==> config.mk <==
export PLATFORM = asap7
export DESIGN_NAME = ps2_host_tx
export DESIGN_NICKNAME = d
export VERILOG_FILES = /design/src/rtl/ps2_host_tx.sv
export SDC_FILE = /design/constraint.sdc
export NUM_CORES = 1
export LEC_CHECK = 0
export BUFFER_PORTS_ARGS = -buffer_cell BUFx2_ASAP7_75t_R
export CAP_MARGIN = 10
export CELL_PAD_IN_SITES_DETAIL_PLACEMENT = 1
export CELL_PAD_IN_SITES_GLOBAL_PLACEMENT = 1
export CORE_UTILIZATION = 41
export CORNER = BC
export CTS_CLUSTER_DIAMETER = 8
export CTS_CLUSTER_SIZE = 10
export DETAILED_ROUTE_END_ITERATION = 7
export PLACE_DENSITY_LB_ADDON = 0.1
export SLEW_MARGIN = 20
export SYNTH_ARGS = -nofsm -noshare
export SYNTH_HDL_FRONTEND = slang
export SYNTH_SLANG_ARGS = --single-unit
==> constraint.sdc <==
# times in ps, capacitances in fF
create_clock -name clock -period 465 [get_ports clock]
set_input_delay 23.25 -clock clock [delete_from_list [all_inputs] [get_ports clock]]
set_output_delay 23.25 -clock clock [all_outputs]
set_load 3 [all_outputs]
==> src/rtl/ps2_host_tx.sv <==
// PS/2 host-to-device command transmitter: inhibits the clock, issues request-to-send,
// shifts a byte plus odd parity out on device-generated clock falls and reports the ACK.
module ps2_host_tx #(
  parameter int CLK_FREQ   = 50000000,
  parameter int INHIBIT_US = 100,
  parameter int TIMEOUT_US = 15000
) (
  input  logic       clock,
  input  logic       reset_n,
  input  logic       ps2_clk_in,
  input  logic       ps2_data_in,
  output logic       ps2_clk_oe,
  output logic       ps2_data_oe,
  input  logic [7:0] tx_data,
  input  logic       tx_valid,
  output logic       tx_ready,
  output logic       busy,
  output logic       done,
  output logic       ack_ok,
  output logic       err_timeout
);

  localparam int INHIBIT_CYC = (CLK_FREQ / 1000000) * INHIBIT_US;
  localparam int TIMEOUT_CYC = (CLK_FREQ / 1000000) * TIMEOUT_US;
  localparam int MAX_CYC     = (INHIBIT_CYC > TIMEOUT_CYC) ? INHIBIT_CYC : TIMEOUT_CYC;
  localparam int CNT_W       = (MAX_CYC > 1) ? $clog2(MAX_CYC) : 1;

  localparam logic [CNT_W-1:0] INHIBIT_LAST = CNT_W'(INHIBIT_CYC - 1);
  localparam logic [CNT_W-1:0] TIMEOUT_LAST = CNT_W'(TIMEOUT_CYC - 1);

  typedef enum logic [2:0] {
    ST_IDLE,
    ST_INHIBIT,
    ST_RTS,
    ST_SHIFT,
    ST_ACK,
    ST_WAIT_IDLE
  } state_t;

  state_t           state_q, state_d;
  logic [CNT_W-1:0] cnt_q, cnt_d;
  logic [3:0]       bitcnt_q, bitcnt_d;
  logic [8:0]       shift_q, shift_d;
  logic             clk_oe_q, clk_oe_d;
  logic             data_oe_q, data_oe_d;
  logic             tx_ready_q, tx_ready_d;
  logic             busy_q, busy_d;
  logic             done_q, done_d;
  logic             ack_ok_q, ack_ok_d;
  logic             ack_pend_q, ack_pend_d;
  logic             err_q, err_d;

  logic clk_meta_q, clk_sync_q, clk_prev_q;
  logic data_meta_q, data_sync_q;
  logic fall;

  assign fall = clk_prev_q & ~clk_sync_q;

  always_comb begin
    state_d    = state_q;
    cnt_d      = cnt_q;
    bitcnt_d   = bitcnt_q;
    shift_d    = shift_q;
    data_oe_d  = data_oe_q;
    ack_pend_d = ack_pend_q;
    ack_ok_d   = ack_ok_q;
    done_d     = 1'b0;
    err_d      = 1'b0;

    unique case (state_q)
      ST_IDLE: begin
        data_oe_d = 1'b0;
        if (tx_valid && tx_ready_q) begin
          shift_d  = {~^tx_data, tx_data};
          bitcnt_d = '0;
          cnt_d    = '0;
          state_d  = ST_INHIBIT;
        end
      end

      ST_INHIBIT: begin
        if (cnt_q == INHIBIT_LAST) begin
          // Clock release and start bit happen on the same edge so both lines are never low together.
          cnt_d     = '0;
          data_oe_d = 1'b1;
          state_d   = ST_RTS;
        end else begin
          cnt_d = cnt_q + 1'b1;
        end
      end

      ST_RTS, ST_SHIFT, ST_ACK: begin
        if (cnt_q == TIMEOUT_LAST) begin
          state_d   = ST_IDLE;
          data_oe_d = 1'b0;
          done_d    = 1'b1;
          err_d     = 1'b1;
          ack_ok_d  = 1'b0;
          cnt_d     = '0;
        end else begin
          cnt_d = cnt_q + 1'b1;
          if (fall) begin
            if (state_q == ST_ACK) begin
              ack_pend_d = ~data_sync_q;
              state_d    = ST_WAIT_IDLE;
            end else if (state_q == ST_SHIFT && bitcnt_q == 4'd9) begin
              data_oe_d = 1'b0;
              state_d   = ST_ACK;
            end else begin
              // shift_q holds data LSB first followed by parity.
              data_oe_d = ~shift_q[0];
              shift_d   = {1'b0, shift_q[8:1]};
              bitcnt_d  = bitcnt_q + 4'd1;
              state_d   = ST_SHIFT;
            end
          end
        end
      end

      ST_WAIT_IDLE: begin
        if (clk_sync_q && data_sync_q) begin
          done_d   = 1'b1;
          ack_ok_d = ack_pend_q;
          state_d  = ST_IDLE;
        end
      end

      default: begin
        state_d   = ST_IDLE;
        data_oe_d = 1'b0;
      end
    endcase

    clk_oe_d   = (state_d == ST_INHIBIT);
    busy_d     = (state_d != ST_IDLE);
    tx_ready_d = (state_d == ST_IDLE) && !done_d;
  end

  always_ff @(posedge clock) begin
    if (!reset_n) begin
      state_q     <= ST_IDLE;
      cnt_q       <= '0;
      bitcnt_q    <= '0;
      shift_q     <= '0;
      clk_oe_q    <= 1'b0;
      data_oe_q   <= 1'b0;
      tx_ready_q  <= 1'b1;
      busy_q      <= 1'b0;
      done_q      <= 1'b0;
      ack_ok_q    <= 1'b0;
      ack_pend_q  <= 1'b0;
      err_q       <= 1'b0;
      clk_meta_q  <= 1'b1;
      clk_sync_q  <= 1'b1;
      clk_prev_q  <= 1'b1;
      data_meta_q <= 1'b1;
      data_sync_q <= 1'b1;
    end else begin
      state_q     <= state_d;
      cnt_q       <= cnt_d;
      bitcnt_q    <= bitcnt_d;
      shift_q     <= shift_d;
      clk_oe_q    <= clk_oe_d;
      data_oe_q   <= data_oe_d;
      tx_ready_q  <= tx_ready_d;
      busy_q      <= busy_d;
      done_q      <= done_d;
      ack_ok_q    <= ack_ok_d;
      ack_pend_q  <= ack_pend_d;
      err_q       <= err_d;
      clk_meta_q  <= ps2_clk_in;
      clk_sync_q  <= clk_meta_q;
      clk_prev_q  <= clk_sync_q;
      data_meta_q <= ps2_data_in;
      data_sync_q <= data_meta_q;
    end
  end

  assign ps2_clk_oe  = clk_oe_q;
  assign ps2_data_oe = data_oe_q;
  assign tx_ready    = tx_ready_q;
  assign busy        = busy_q;
  assign done        = done_q;
  assign ack_ok      = ack_ok_q;
  assign err_timeout = err_q;

endmodule

==> asap7_excerpts/config.mk <==
# Excerpt of asap7/config.mk
# A value set with ?= is a default, which the design's own settings replace.
export DONT_USE_CELLS          = *x1p*_ASAP7* *xp*_ASAP7*
export DONT_USE_CELLS          += SDF* ICG*
export IO_PLACER_H             ?= M4
export IO_PLACER_V             ?= M5
export MIN_ROUTING_LAYER       ?= M2
export MIN_CLK_ROUTING_LAYER   ?= M4
export MAX_ROUTING_LAYER       ?= M7
==> asap7_excerpts/tech.lef <==
# Excerpt of asap7/lef/asap7_tech_1x_201209.lef
LAYER M2
  TYPE ROUTING ;
  DIRECTION HORIZONTAL ;
  WIDTH 0.018 ;
  PITCH 0.045 0.036 ;
END M2
LAYER M3
  TYPE ROUTING ;
  DIRECTION VERTICAL ;
  PITCH 0.036 ;
  WIDTH 0.018 ;
END M3
LAYER M4
  TYPE ROUTING ;
  DIRECTION HORIZONTAL ;
  PITCH 0.048 ;
  WIDTH 0.024 ;
END M4
LAYER M5
  TYPE ROUTING ;
  DIRECTION VERTICAL ;
  PITCH 0.048 ;
  WIDTH 0.024 ;
END M5
LAYER M6
  TYPE ROUTING ;
  DIRECTION HORIZONTAL ;
  PITCH 0.064 ;
  WIDTH 0.032 ;
END M6
LAYER M7
  TYPE ROUTING ;
  DIRECTION VERTICAL ;
  PITCH 0.064 ;
  WIDTH 0.032 ;
  TYPE ROUTING ;
  DIRECTION VERTICAL ;
END M7
# Excerpt of asap7/lef/asap7sc7p5t_28_R_1x_220121a.lef
SITE asap7sc7p5t
  CLASS CORE ;
  SIZE 0.054 BY 0.270 ;
END asap7sc7p5t
==> asap7_excerpts/setRC.tcl <==
# Excerpt of asap7/setRC.tcl
# kohm/um and fF/um, for estimates until the routed wires are extracted.
set_layer_rc -layer M2 -resistance 4.62311E-02 -capacitance 1.84542E-01
set_layer_rc -layer M3 -resistance 3.63251E-02 -capacitance 1.53955E-01
set_layer_rc -layer M4 -resistance 2.03083E-02 -capacitance 1.89434E-01
set_layer_rc -layer M5 -resistance 1.93005E-02 -capacitance 1.71593E-01
set_layer_rc -layer M6 -resistance 1.18619E-02 -capacitance 1.76146E-01
set_layer_rc -layer M7 -resistance 1.25311E-02 -capacitance 1.47030E-01
set_wire_rc -signal -resistance 3.23151E-02 -capacitance 1.73323E-01
set_wire_rc -clock -resistance 5.13971E-02 -capacitance 1.44549E-01
==> asap7_excerpts/cells.lib <==
/* Excerpt of the cell library that the flow read, with its values unchanged. It holds, for a
   selection of cell families, the type with the most instances after synthesis. Some cells of the
   worst setup path after layout are included. Delay tables are given for some arcs of that path,
   cut to the rows and columns near its slews and loads. Of an arc's conditions, only those that set
   its delay on the path are kept. Units and nominal conditions, the same in each file, are given
   once. Other cells, attributes and tables are omitted. */
/* asap7/lib/NLDM/asap7sc7p5t_AO_RVT_FF_nldm_211120.lib.gz */
library (asap7sc7p5t_AO_RVT_FF_nldm_211120) {
  delay_model : table_lookup;
  capacitive_load_unit (1,ff);
  leakage_power_unit : "1pW";
  time_unit : "1ps";
  voltage_unit : "1V";
  input_threshold_pct_fall : 50;
  input_threshold_pct_rise : 50;
  nom_temperature : 0;
  nom_voltage : 0.77;
  output_threshold_pct_fall : 50;
  output_threshold_pct_rise : 50;
  slew_lower_threshold_pct_fall : 10;
  slew_lower_threshold_pct_rise : 10;
  slew_upper_threshold_pct_fall : 90;
  slew_upper_threshold_pct_rise : 90;
  operating_conditions (PVT_0P77V_0C) {
    process : 1;
    temperature : 0;
    voltage : 0.77;
  }
  lu_table_template (delay_template_7x7_x1) {
    variable_1 : input_net_transition;
    variable_2 : total_output_net_capacitance;
  }
  cell (AOI211x1_ASAP7_75t_R) {
    area : 0.17496;
    pin (Y) {
      direction : output;
      function : "(!A1 * !B * !C) + (!A2 * !B * !C)";
      timing () {
        related_pin : "B";
        timing_sense : negative_unate;
        timing_type : combinational;
        when : "(!A1 * A2 * !C)";
        cell_rise (delay_template_7x7_x1) {
          index_1 ("10, 20, 40");
          index_2 ("0.72, 1.44");
          values ( \
            "10.4852, 13.2972", \
            "12.3582, 15.5187", \
            "15.0348, 18.7888" \
          );
        }
      }
    }
    pin (A1) {
      direction : input;
      capacitance : 0.91577;
    }
    pin (A2) {
      direction : input;
      capacitance : 0.997;
    }
    pin (B) {
      direction : input;
      capacitance : 0.975073;
    }
    pin (C) {
      direction : input;
      capacitance : 1.05968;
    }
  }
}
/* asap7/lib/NLDM/asap7sc7p5t_INVBUF_RVT_FF_nldm_220122.lib.gz */
library (asap7sc7p5t_INVBUF_RVT_FF_nldm_211120) {
  cell (INVx1_ASAP7_75t_R) {
    area : 0.04374;
    leakage_power () {
      value : 32.6162;
    }
    pin (Y) {
      direction : output;
      function : "!A";
    }
    pin (A) {
      direction : input;
      capacitance : 0.683716;
    }
  }
}
/* asap7/lib/NLDM/asap7sc7p5t_OA_RVT_FF_nldm_211120.lib.gz */
library (asap7sc7p5t_OA_RVT_FF_nldm_211120) {
  lu_table_template (delay_template_7x7_x1) {
    variable_1 : input_net_transition;
    variable_2 : total_output_net_capacitance;
  }
  cell (OA211x2_ASAP7_75t_R) {
    area : 0.11664;
    pin (Y) {
      direction : output;
      function : "(A1 * B * C) + (A2 * B * C)";
      timing () {
        related_pin : "B";
        timing_sense : positive_unate;
        timing_type : combinational;
        when : "(A1 * A2 * C)";
        cell_fall (delay_template_7x7_x1) {
          index_1 ("20, 40, 80");
          index_2 ("1.44, 2.88");
          values ( \
            "30.2822, 33.1619", \
            "37.2423, 40.0897", \
            "48.6831, 51.7503" \
          );
        }
      }
    }
    pin (A1) {
      direction : input;
      capacitance : 0.541166;
    }
    pin (A2) {
      direction : input;
      capacitance : 0.570419;
    }
    pin (B) {
      direction : input;
      capacitance : 0.437017;
    }
    pin (C) {
      direction : input;
      capacitance : 0.447261;
    }
  }
}
/* asap7/lib/NLDM/asap7sc7p5t_SIMPLE_RVT_FF_nldm_211120.lib.gz */
library (asap7sc7p5t_SIMPLE_RVT_FF_nldm_250407) {
  lu_table_template (delay_template_7x7) {
    variable_1 : input_net_transition;
    variable_2 : total_output_net_capacitance;
  }
  cell (AND3x1_ASAP7_75t_R) {
    area : 0.08748;
    cell_leakage_power : 64.4823;
    leakage_power () {
      value : 64.4823;
    }
    pin (Y) {
      direction : output;
      function : "(A * B * C)";
    }
    pin (A) {
      direction : input;
      capacitance : 0.653322;
    }
    pin (B) {
      direction : input;
      capacitance : 0.612447;
    }
    pin (C) {
      direction : input;
      capacitance : 0.645417;
    }
  }
  cell (NAND2x1_ASAP7_75t_R) {
    area : 0.08748;
    cell_leakage_power : 73.0228;
    leakage_power () {
      value : 73.0228;
    }
    pin (Y) {
      direction : output;
      function : "(!A) + (!B)";
    }
    pin (A) {
      direction : input;
      capacitance : 1.07898;
    }
    pin (B) {
      direction : input;
      capacitance : 1.08055;
    }
  }
  cell (OR4x1_ASAP7_75t_R) {
    area : 0.10206;
    pin (Y) {
      direction : output;
      function : "(A) + (B) + (C) + (D)";
      timing () {
        related_pin : "C";
        timing_sense : positive_unate;
        timing_type : combinational;
        cell_fall (delay_template_7x7) {
          index_1 ("5, 10, 20");
          index_2 ("5.76, 11.52");
          values ( \
            "40.5182, 54.6336", \
            "41.4054, 55.5268", \
            "43.1719, 57.2928" \
          );
        }
      }
    }
    pin (A) {
      direction : input;
      capacitance : 0.65693;
    }
    pin (B) {
      direction : input;
      capacitance : 0.613645;
    }
    pin (C) {
      direction : input;
      capacitance : 0.612334;
    }
    pin (D) {
      direction : input;
      capacitance : 0.630443;
    }
  }
}
/* asap7/lib/NLDM/asap7sc7p5t_SEQ_RVT_FF_nldm_220123.lib */
library (asap7sc7p5t_SEQ_RVT_FF_nldm_220123) {
  lu_table_template (delay_template_7x7) {
    variable_1 : input_net_transition;
    variable_2 : total_output_net_capacitance;
  }
  cell (DFFHQNx1_ASAP7_75t_R) {
    area : 0.2916;
    leakage_power () {
      value : 150.698;
    }
    pin (QN) {
      direction : output;
      function : "IQN";
      timing () {
        related_pin : "CLK";
        timing_sense : non_unate;
        timing_type : rising_edge;
        cell_fall (delay_template_7x7) {
          index_1 ("20, 40");
          index_2 ("1.44, 2.88, 5.76, 11.52");
          values ( \
            "40.0331, 45.8049, 54.6668, 69.46", \
            "43.9543, 49.7248, 58.5865, 73.3693" \
          );
        }
      }
    }
    pin (CLK) {
      direction : input;
      capacitance : 0.52201;
    }
    pin (D) {
      direction : input;
      capacitance : 0.62135;
    }
    ff (IQN,IQNN) {
      clocked_on : "CLK";
      next_state : "!D";
    }
  }
}
* Word level (Yosys, flattened, before mapping)
Cells that the tools add are included.
Cells by class: add/subtract/negate cells 2, equality and inequality tests 19, mux-type cells 36, bitwise gates (word level) 6, reductions and logical operators 19
Operators by type and width (count):
- $mux W20 | 3
- $pmux W20 S3 | 1
- $mux W9 | 5
- $mux W3 | 7
- $add A20 B1 Y20 const B | 1
- $eq A20 B13 Y1 const B | 1
- $eq A20 B20 Y1 const B | 1
- $mux W4 | 5
- $pmux W9 S2 | 1
- $ne A2 B2 Y1 const B | 8
- $pmux W3 S4 | 1
- $mux W1 | 9
- $pmux W4 S2 | 1
- $reduce_and A4 Y1 | 2
- $reduce_xnor A8 Y1 | 1
- $eq A3 B1 Y1 const B | 2
- $eq A3 B2 Y1 const B | 2
- $eq A3 B3 Y1 const B | 2
- $logic_not A3 Y1 | 2
- $ne A3 B3 Y1 const B | 2
- $reduce_and A6 Y1 | 1
- $reduce_bool A3 Y1 | 2
- $not A1 Y1 | 5
- $add A4 B1 Y4 const B | 1
- 10 further kinds | 16
Storage, ports and cells: register bits after elaboration 49, input bits 13, output and inout port bits 7, logic and storage cells 99

* Logic depth before layout (Yosys ltp)
depth in word-level cells 9, gate-level depth with buffers 9

* Least setup slack after synthesis
No wires, ideal clock.
kind flip-flop to flip-flop, start point register cnt_q[1], end point register shift_q[6], setup time 13.2 ps, arrival time 242.5 ps, data required time 451.8 ps, setup slack 209.3 ps, stages on the path, launching flop included 9, cells stage by stage DFFHQNx1 > OR4x1 > OR5x1 > OR4x1 > BUFx6f > OA211x2 > BUFx6f > OA211x2 > AOI211x1
On the way: longest elaborated chain between the ends 3
RTL lines:
- start: declaration | line 41 | logic [CNT_W-1:0] cnt_q, cnt_d;
- start signal: assignment | line 160 | cnt_q <= cnt_d;
- $eq A20 B20 Y1 | line 93 | if (cnt_q == TIMEOUT_LAST) begin
- $ne A2 B2 Y1 (no line)
- $reduce_and A6 Y1 (no line)
- end signal: assignment | line 162 | shift_q <= shift_d;
- end: declaration | line 43 | logic [8:0] shift_q, shift_d;
Every way passes these cells. A chain may end at the register's enable or synchronous reset.

* Worst setup path after layout
start point register cnt_q[1], end point register shift_q[2]
Same word-level chain as after synthesis.

* The excerpt's cells in the synthesized netlist
Cells by type:
- DFFHQNx1 | count 49, total area 14.288 µm²
- NAND2x1 | count 24, total area 2.100 µm²
- INVx1 | count 24, total area 1.050 µm²
- AND3x1 | count 18, total area 1.575 µm²
- OA211x2 | count 17, total area 1.983 µm²
- OR4x1 | count 11, total area 1.123 µm²
- AOI211x1 | count 8, total area 1.400 µm²
- other types (20) | count 129, total area 13.720 µm²
- all cells | count 280, total area 37.237 µm²

* Worst setup path after layout, arc by arc
With extracted wires. A load is pins plus wire; the timer also models wire resistance, so a delay can differ from the table's value at that load.
Launch: kind flip-flop to flip-flop, launch clock arrival 40.4 ps
Arc by arc:
- DFFHQNx1 | pins CLK -> QN, edge in and out rise -> fall, input wire delay 0.0 ps, input transition 30.8 ps, fanout 5, output load 4.59 fF, arc delay 53.0 ps, output arrival 93.5 ps
- OR4x1 | pins B -> Y, edge in and out fall -> fall, input wire delay 0.2 ps, input transition 34.5 ps, fanout 3, output load 2.95 fF, arc delay 37.4 ps, output arrival 131.1 ps
- OR5x1 | pins E -> Y, edge in and out fall -> fall, input wire delay 0.2 ps, input transition 21.9 ps, fanout 1, output load 0.70 fF, arc delay 33.9 ps, output arrival 165.2 ps
- OR4x1 | pins C -> Y, edge in and out fall -> fall, input wire delay 0.1 ps, input transition 11.3 ps, fanout 8, output load 7.32 fF, arc delay 45.0 ps, output arrival 210.2 ps
- OA211x2 | pins A2 -> Y, edge in and out fall -> fall, input wire delay 0.9 ps, input transition 44.2 ps, fanout 17, output load 14.92 fF, arc delay 50.9 ps, output arrival 262.0 ps
- OA211x2 | pins B -> Y, edge in and out fall -> fall, input wire delay 3.8 ps, input transition 48.3 ps, fanout 1, output load 1.27 fF, arc delay 39.2 ps, output arrival 305.1 ps
- AOI211x1 | pins B -> Y, edge in and out fall -> rise, input wire delay 0.2 ps, input transition 11.0 ps, fanout 1, output load 0.76 fF, arc delay 10.8 ps, output arrival 316.1 ps
At the end point: arrival time 316.2 ps, data required time 494.9 ps, setup slack 178.7 ps

==> run_results.csv <==
group,metric,value,unit
outcome,status,"finished, final reports clean",
clock_tree,cts_max_level,2,
sta,finClkSkew,4.05,ps
pwr,p_per_area,7460,nW/um2
sta,post-route-min-period,286,ps
route,wl_m3,282,um
sta,holdWs,4.35,ps
sta,max_freq,3490,MHz
worst_setup_path,crit_type,"flop to flop",
floorplanning,dieWidth,11.5,um
worst_setup_path,path_cells,"OR4x1 -> OR5x1 -> OR4x1 -> OA211x2 -> OA211x2 -> AOI211x1",
finish,fin_util,44.9,%
synthesis,syn_avg_cell_area,0.133,um2
place,dp_hpwl,470,um
clock_tree,post_cts_resized,0,
worst_setup_path,critical-path-top-delay-family,"simple AND/OR/NAND/NOR gates",
floorplanning,ios,20,
clock_tree,clk_pin_slew_worst_paths,32,ps
finish,drive_above_1_share,34.1,%
clock_tree,clk_latency,41,ps
worst_setup_path,start_kind,"flop",
route,post-route-drc-count,0,
place,port_buffers,19,
worst_hold_path,hold_class,"input port to flop",
sta,hold_viol_final,0,
sta,fin_setup_tns,0,ps
worst_setup_path,crit_buf_inv,0,
worst_setup_path,arrival,316,ps
synthesis,synthCells,280,
route,top_layer,"M5",
route,wl_m4,28,um
sta,rsz0062_at_grt,"false",
route,via_count,2415,
synthesis,syn_area,37.2,um2
synthesis,synth_nets,293,
synthesis,synth-seq-cells,49,
worst_setup_path,cp.required,495,ps
grt,grt_remaining_overflow,0,
route,wl_per_cell,1.73,um
floorplanning,initial_core_util,41.5,%
floorplanning,core_region_area,89.8,um2
clock_tree,cts-buffers-inserted,5,
grt,grtUsageTotal,5.99,%
finish,diodes,0,
finish,area_growth,8.34,%
synthesis,synth.distinct_cells,27,
clock_tree,cts.sinks,49,
grt,grt_pass1_wl,1070,um
sta,slew-limit-headroom,73.7,%
route,initialDrtViolationCount,48,
route,finalWirelength,632,um
sta,setup_ws,179,ps
route,viasPerCell,6.60,
grt,grt_pass1_vias,2315,
pwr,p_leak,24.0,nW
clock_tree,root_buffer,"BUFx2",
clock_tree,cts_buffer_depth,2,
route,firstDrtPassIters,4,
worst_setup_path,end_kind,"flop",
worst_setup_path,cp_slowest_cell,"DFFHQNx1",
clock_tree,cts_tree,"built",
route,wl_m2,309,um
synthesis,seq_area_frac_synth,38.4,%
place,gp_congestion,0.591,
floorplanning,die_y,11.5,um
grt,grt_max_degree,22,
place,post-place-ws,187,ps
worst_setup_path,crit_fanout,17,
sta,period_share,61.6,%
sta,setup_viol,0,
synthesis,yosysWarnings,1,
route,postRouteAntennaNets,0,
flow_run,cap_violations,0,
finish,nNetsFinal,308,
floorplanning,num_rows,35,
worst_setup_path,max_stage_delay,53,ps
floorplanning,die_area,133,um2
pwr,peakVddDrop,1660,uV
sta,tightest_slew,84.0,ps
sta,slew_violations,0,
-- power by group --
| part | leakage (nW) | switching, mW | internal (mW) | total [mW] |
|---|---|---|---|---|
| registers | 7.85 | 0.00603 | 0.169 | 0.175 |
| clock network | 0.397 | 0.0518 | 0.0239 | 0.0757 |
| logic | 15.7 | 0.0246 | 0.0258 | 0.0504 |
| total | 24.0 | 0.0824 | 0.219 | 0.301 |
-- tightest hold or removal path: cells and delay by family --
kind                   cells  cell delay, ps
and+or+nand+nor            1              15
buffers and inverters      2              22
-- cells by family after synthesis --
family | Yosys count | share of synthesized area [%]
buffers and inverters | 38 | 5.95
XOR/XNOR | 13 | 5.60
AND/OR/NAND/NOR | 115 | 28.7
AO/OA/AOI/OAI | 65 | 21.4
flip-flops | 49 | 38.4
-- worst paths after layout --
check / startpoint / end / slack, ps / cells after the start
setup reg to reg: cnt_q[1] / shift_q[2] / 179 / 6
setup / recovery: cnt_q[1] / shift_q[2] / 179 / 6
hold / removal: ps2_clk_in / clk_meta_q / 4 / 3
hold reg to reg: clk_meta_q / clk_sync_q / 32 / 1
-- placed cells by master (no fill, tap or decap), types with 8 or more instances in the layout --
master    count
AO21x1       11
AND2x2       15
OR3x1        15
AND3x1       18
NAND2x1      24
AOI211x1      8
BUFx2        27
OAI21x1       9
OR4x1        11
OA211x2      17
OR2x2        13
INVx1        24
DFFHQNx1     49
OA21x2       10
-- layer usage --
layer | global-route usage [%] | vias up
M1 | - | 1013
M2 | 15.3 | 1319
M3 | 11.0 | 68
M4 | 1.61 | 15
M5 | 1.39 | 0
M6 | 0 | 0
M7 | 0 | -
-- metrics by stage --
| stage | area (um2) | power [mW] | cells |
|---|---|---|---|
| after floorplan | 37.2 | 0.225 | 280 |
| after global placement | 39.6 | 0.232 | 356 |
| after detailed placement | 39.6 | 0.232 | 356 |
| after CTS | 40.3 | 0.304 | 366 |
| after global routing | 40.3 | 0.311 | 366 |
| final | 40.3 | 0.301 | 366 |
-- flip-flops by register name (all words and copies together) (netlist names) --
register,flops
cnt_q,20
shift_q,9
bitcnt_q,4
state_q,3
ack_ok,1
ack_pend_q,1
busy,1
clk_meta_q,1
clk_prev_q,1
clk_sync_q,1
data_meta_q,1
data_sync_q,1
done,1
err_timeout,1
ps2_clk_oe,1
ps2_data_oe,1
tx_ready,1
-- cells in the mapped netlist, drive strengths merged --
cell type / n / share of area [%]
AO211: 1 / 0.63
OR5: 2 / 0.63
XNOR2: 7 / 3.0
AOI21: 6 / 1.9
NAND2: 24 / 5.6
AND5: 3 / 0.94
AO21: 11 / 2.6
AND2: 15 / 3.5
OR3: 15 / 3.5
NOR2: 4 / 0.94
AND4: 7 / 1.9
INV: 25 / 3.0
AO221: 1 / 0.39
AOI211: 8 / 3.8
OA21: 10 / 2.7
BUF: 13 / 2.9
XOR2: 6 / 2.6
AND3: 18 / 4.2
NOR3: 3 / 1.3
DFFHQN: 49 / 38
AO31: 2 / 1.3
OA211: 17 / 5.3
OR2: 13 / 3.1
OAI21: 9 / 2.8
OR4: 11 / 3.0
-- what timing repair did --
action | in CTS | in global routing
setup buffers | 0 | 0
hold buffers | 2 | 0
endpoints found under the hold margin | 2 | 0
-- final cells by class --
| type | instances | area (um2) |
|---|---|---|
| Timing Repair Buffer | 21 | 1.53 |
| Inverter | 25 | 1.12 |
| Tap cell | 70 | 2.04 |
| Fill cell | 591 | 49.5 |
| Multi-Input combinational cell | 193 | 20.7 |
| Clock inverter | 1 | 0.0729 |
| Sequential cell | 49 | 14.3 |
| Clock buffer | 7 | 0.554 |
(Power assumes the default switching activity.)
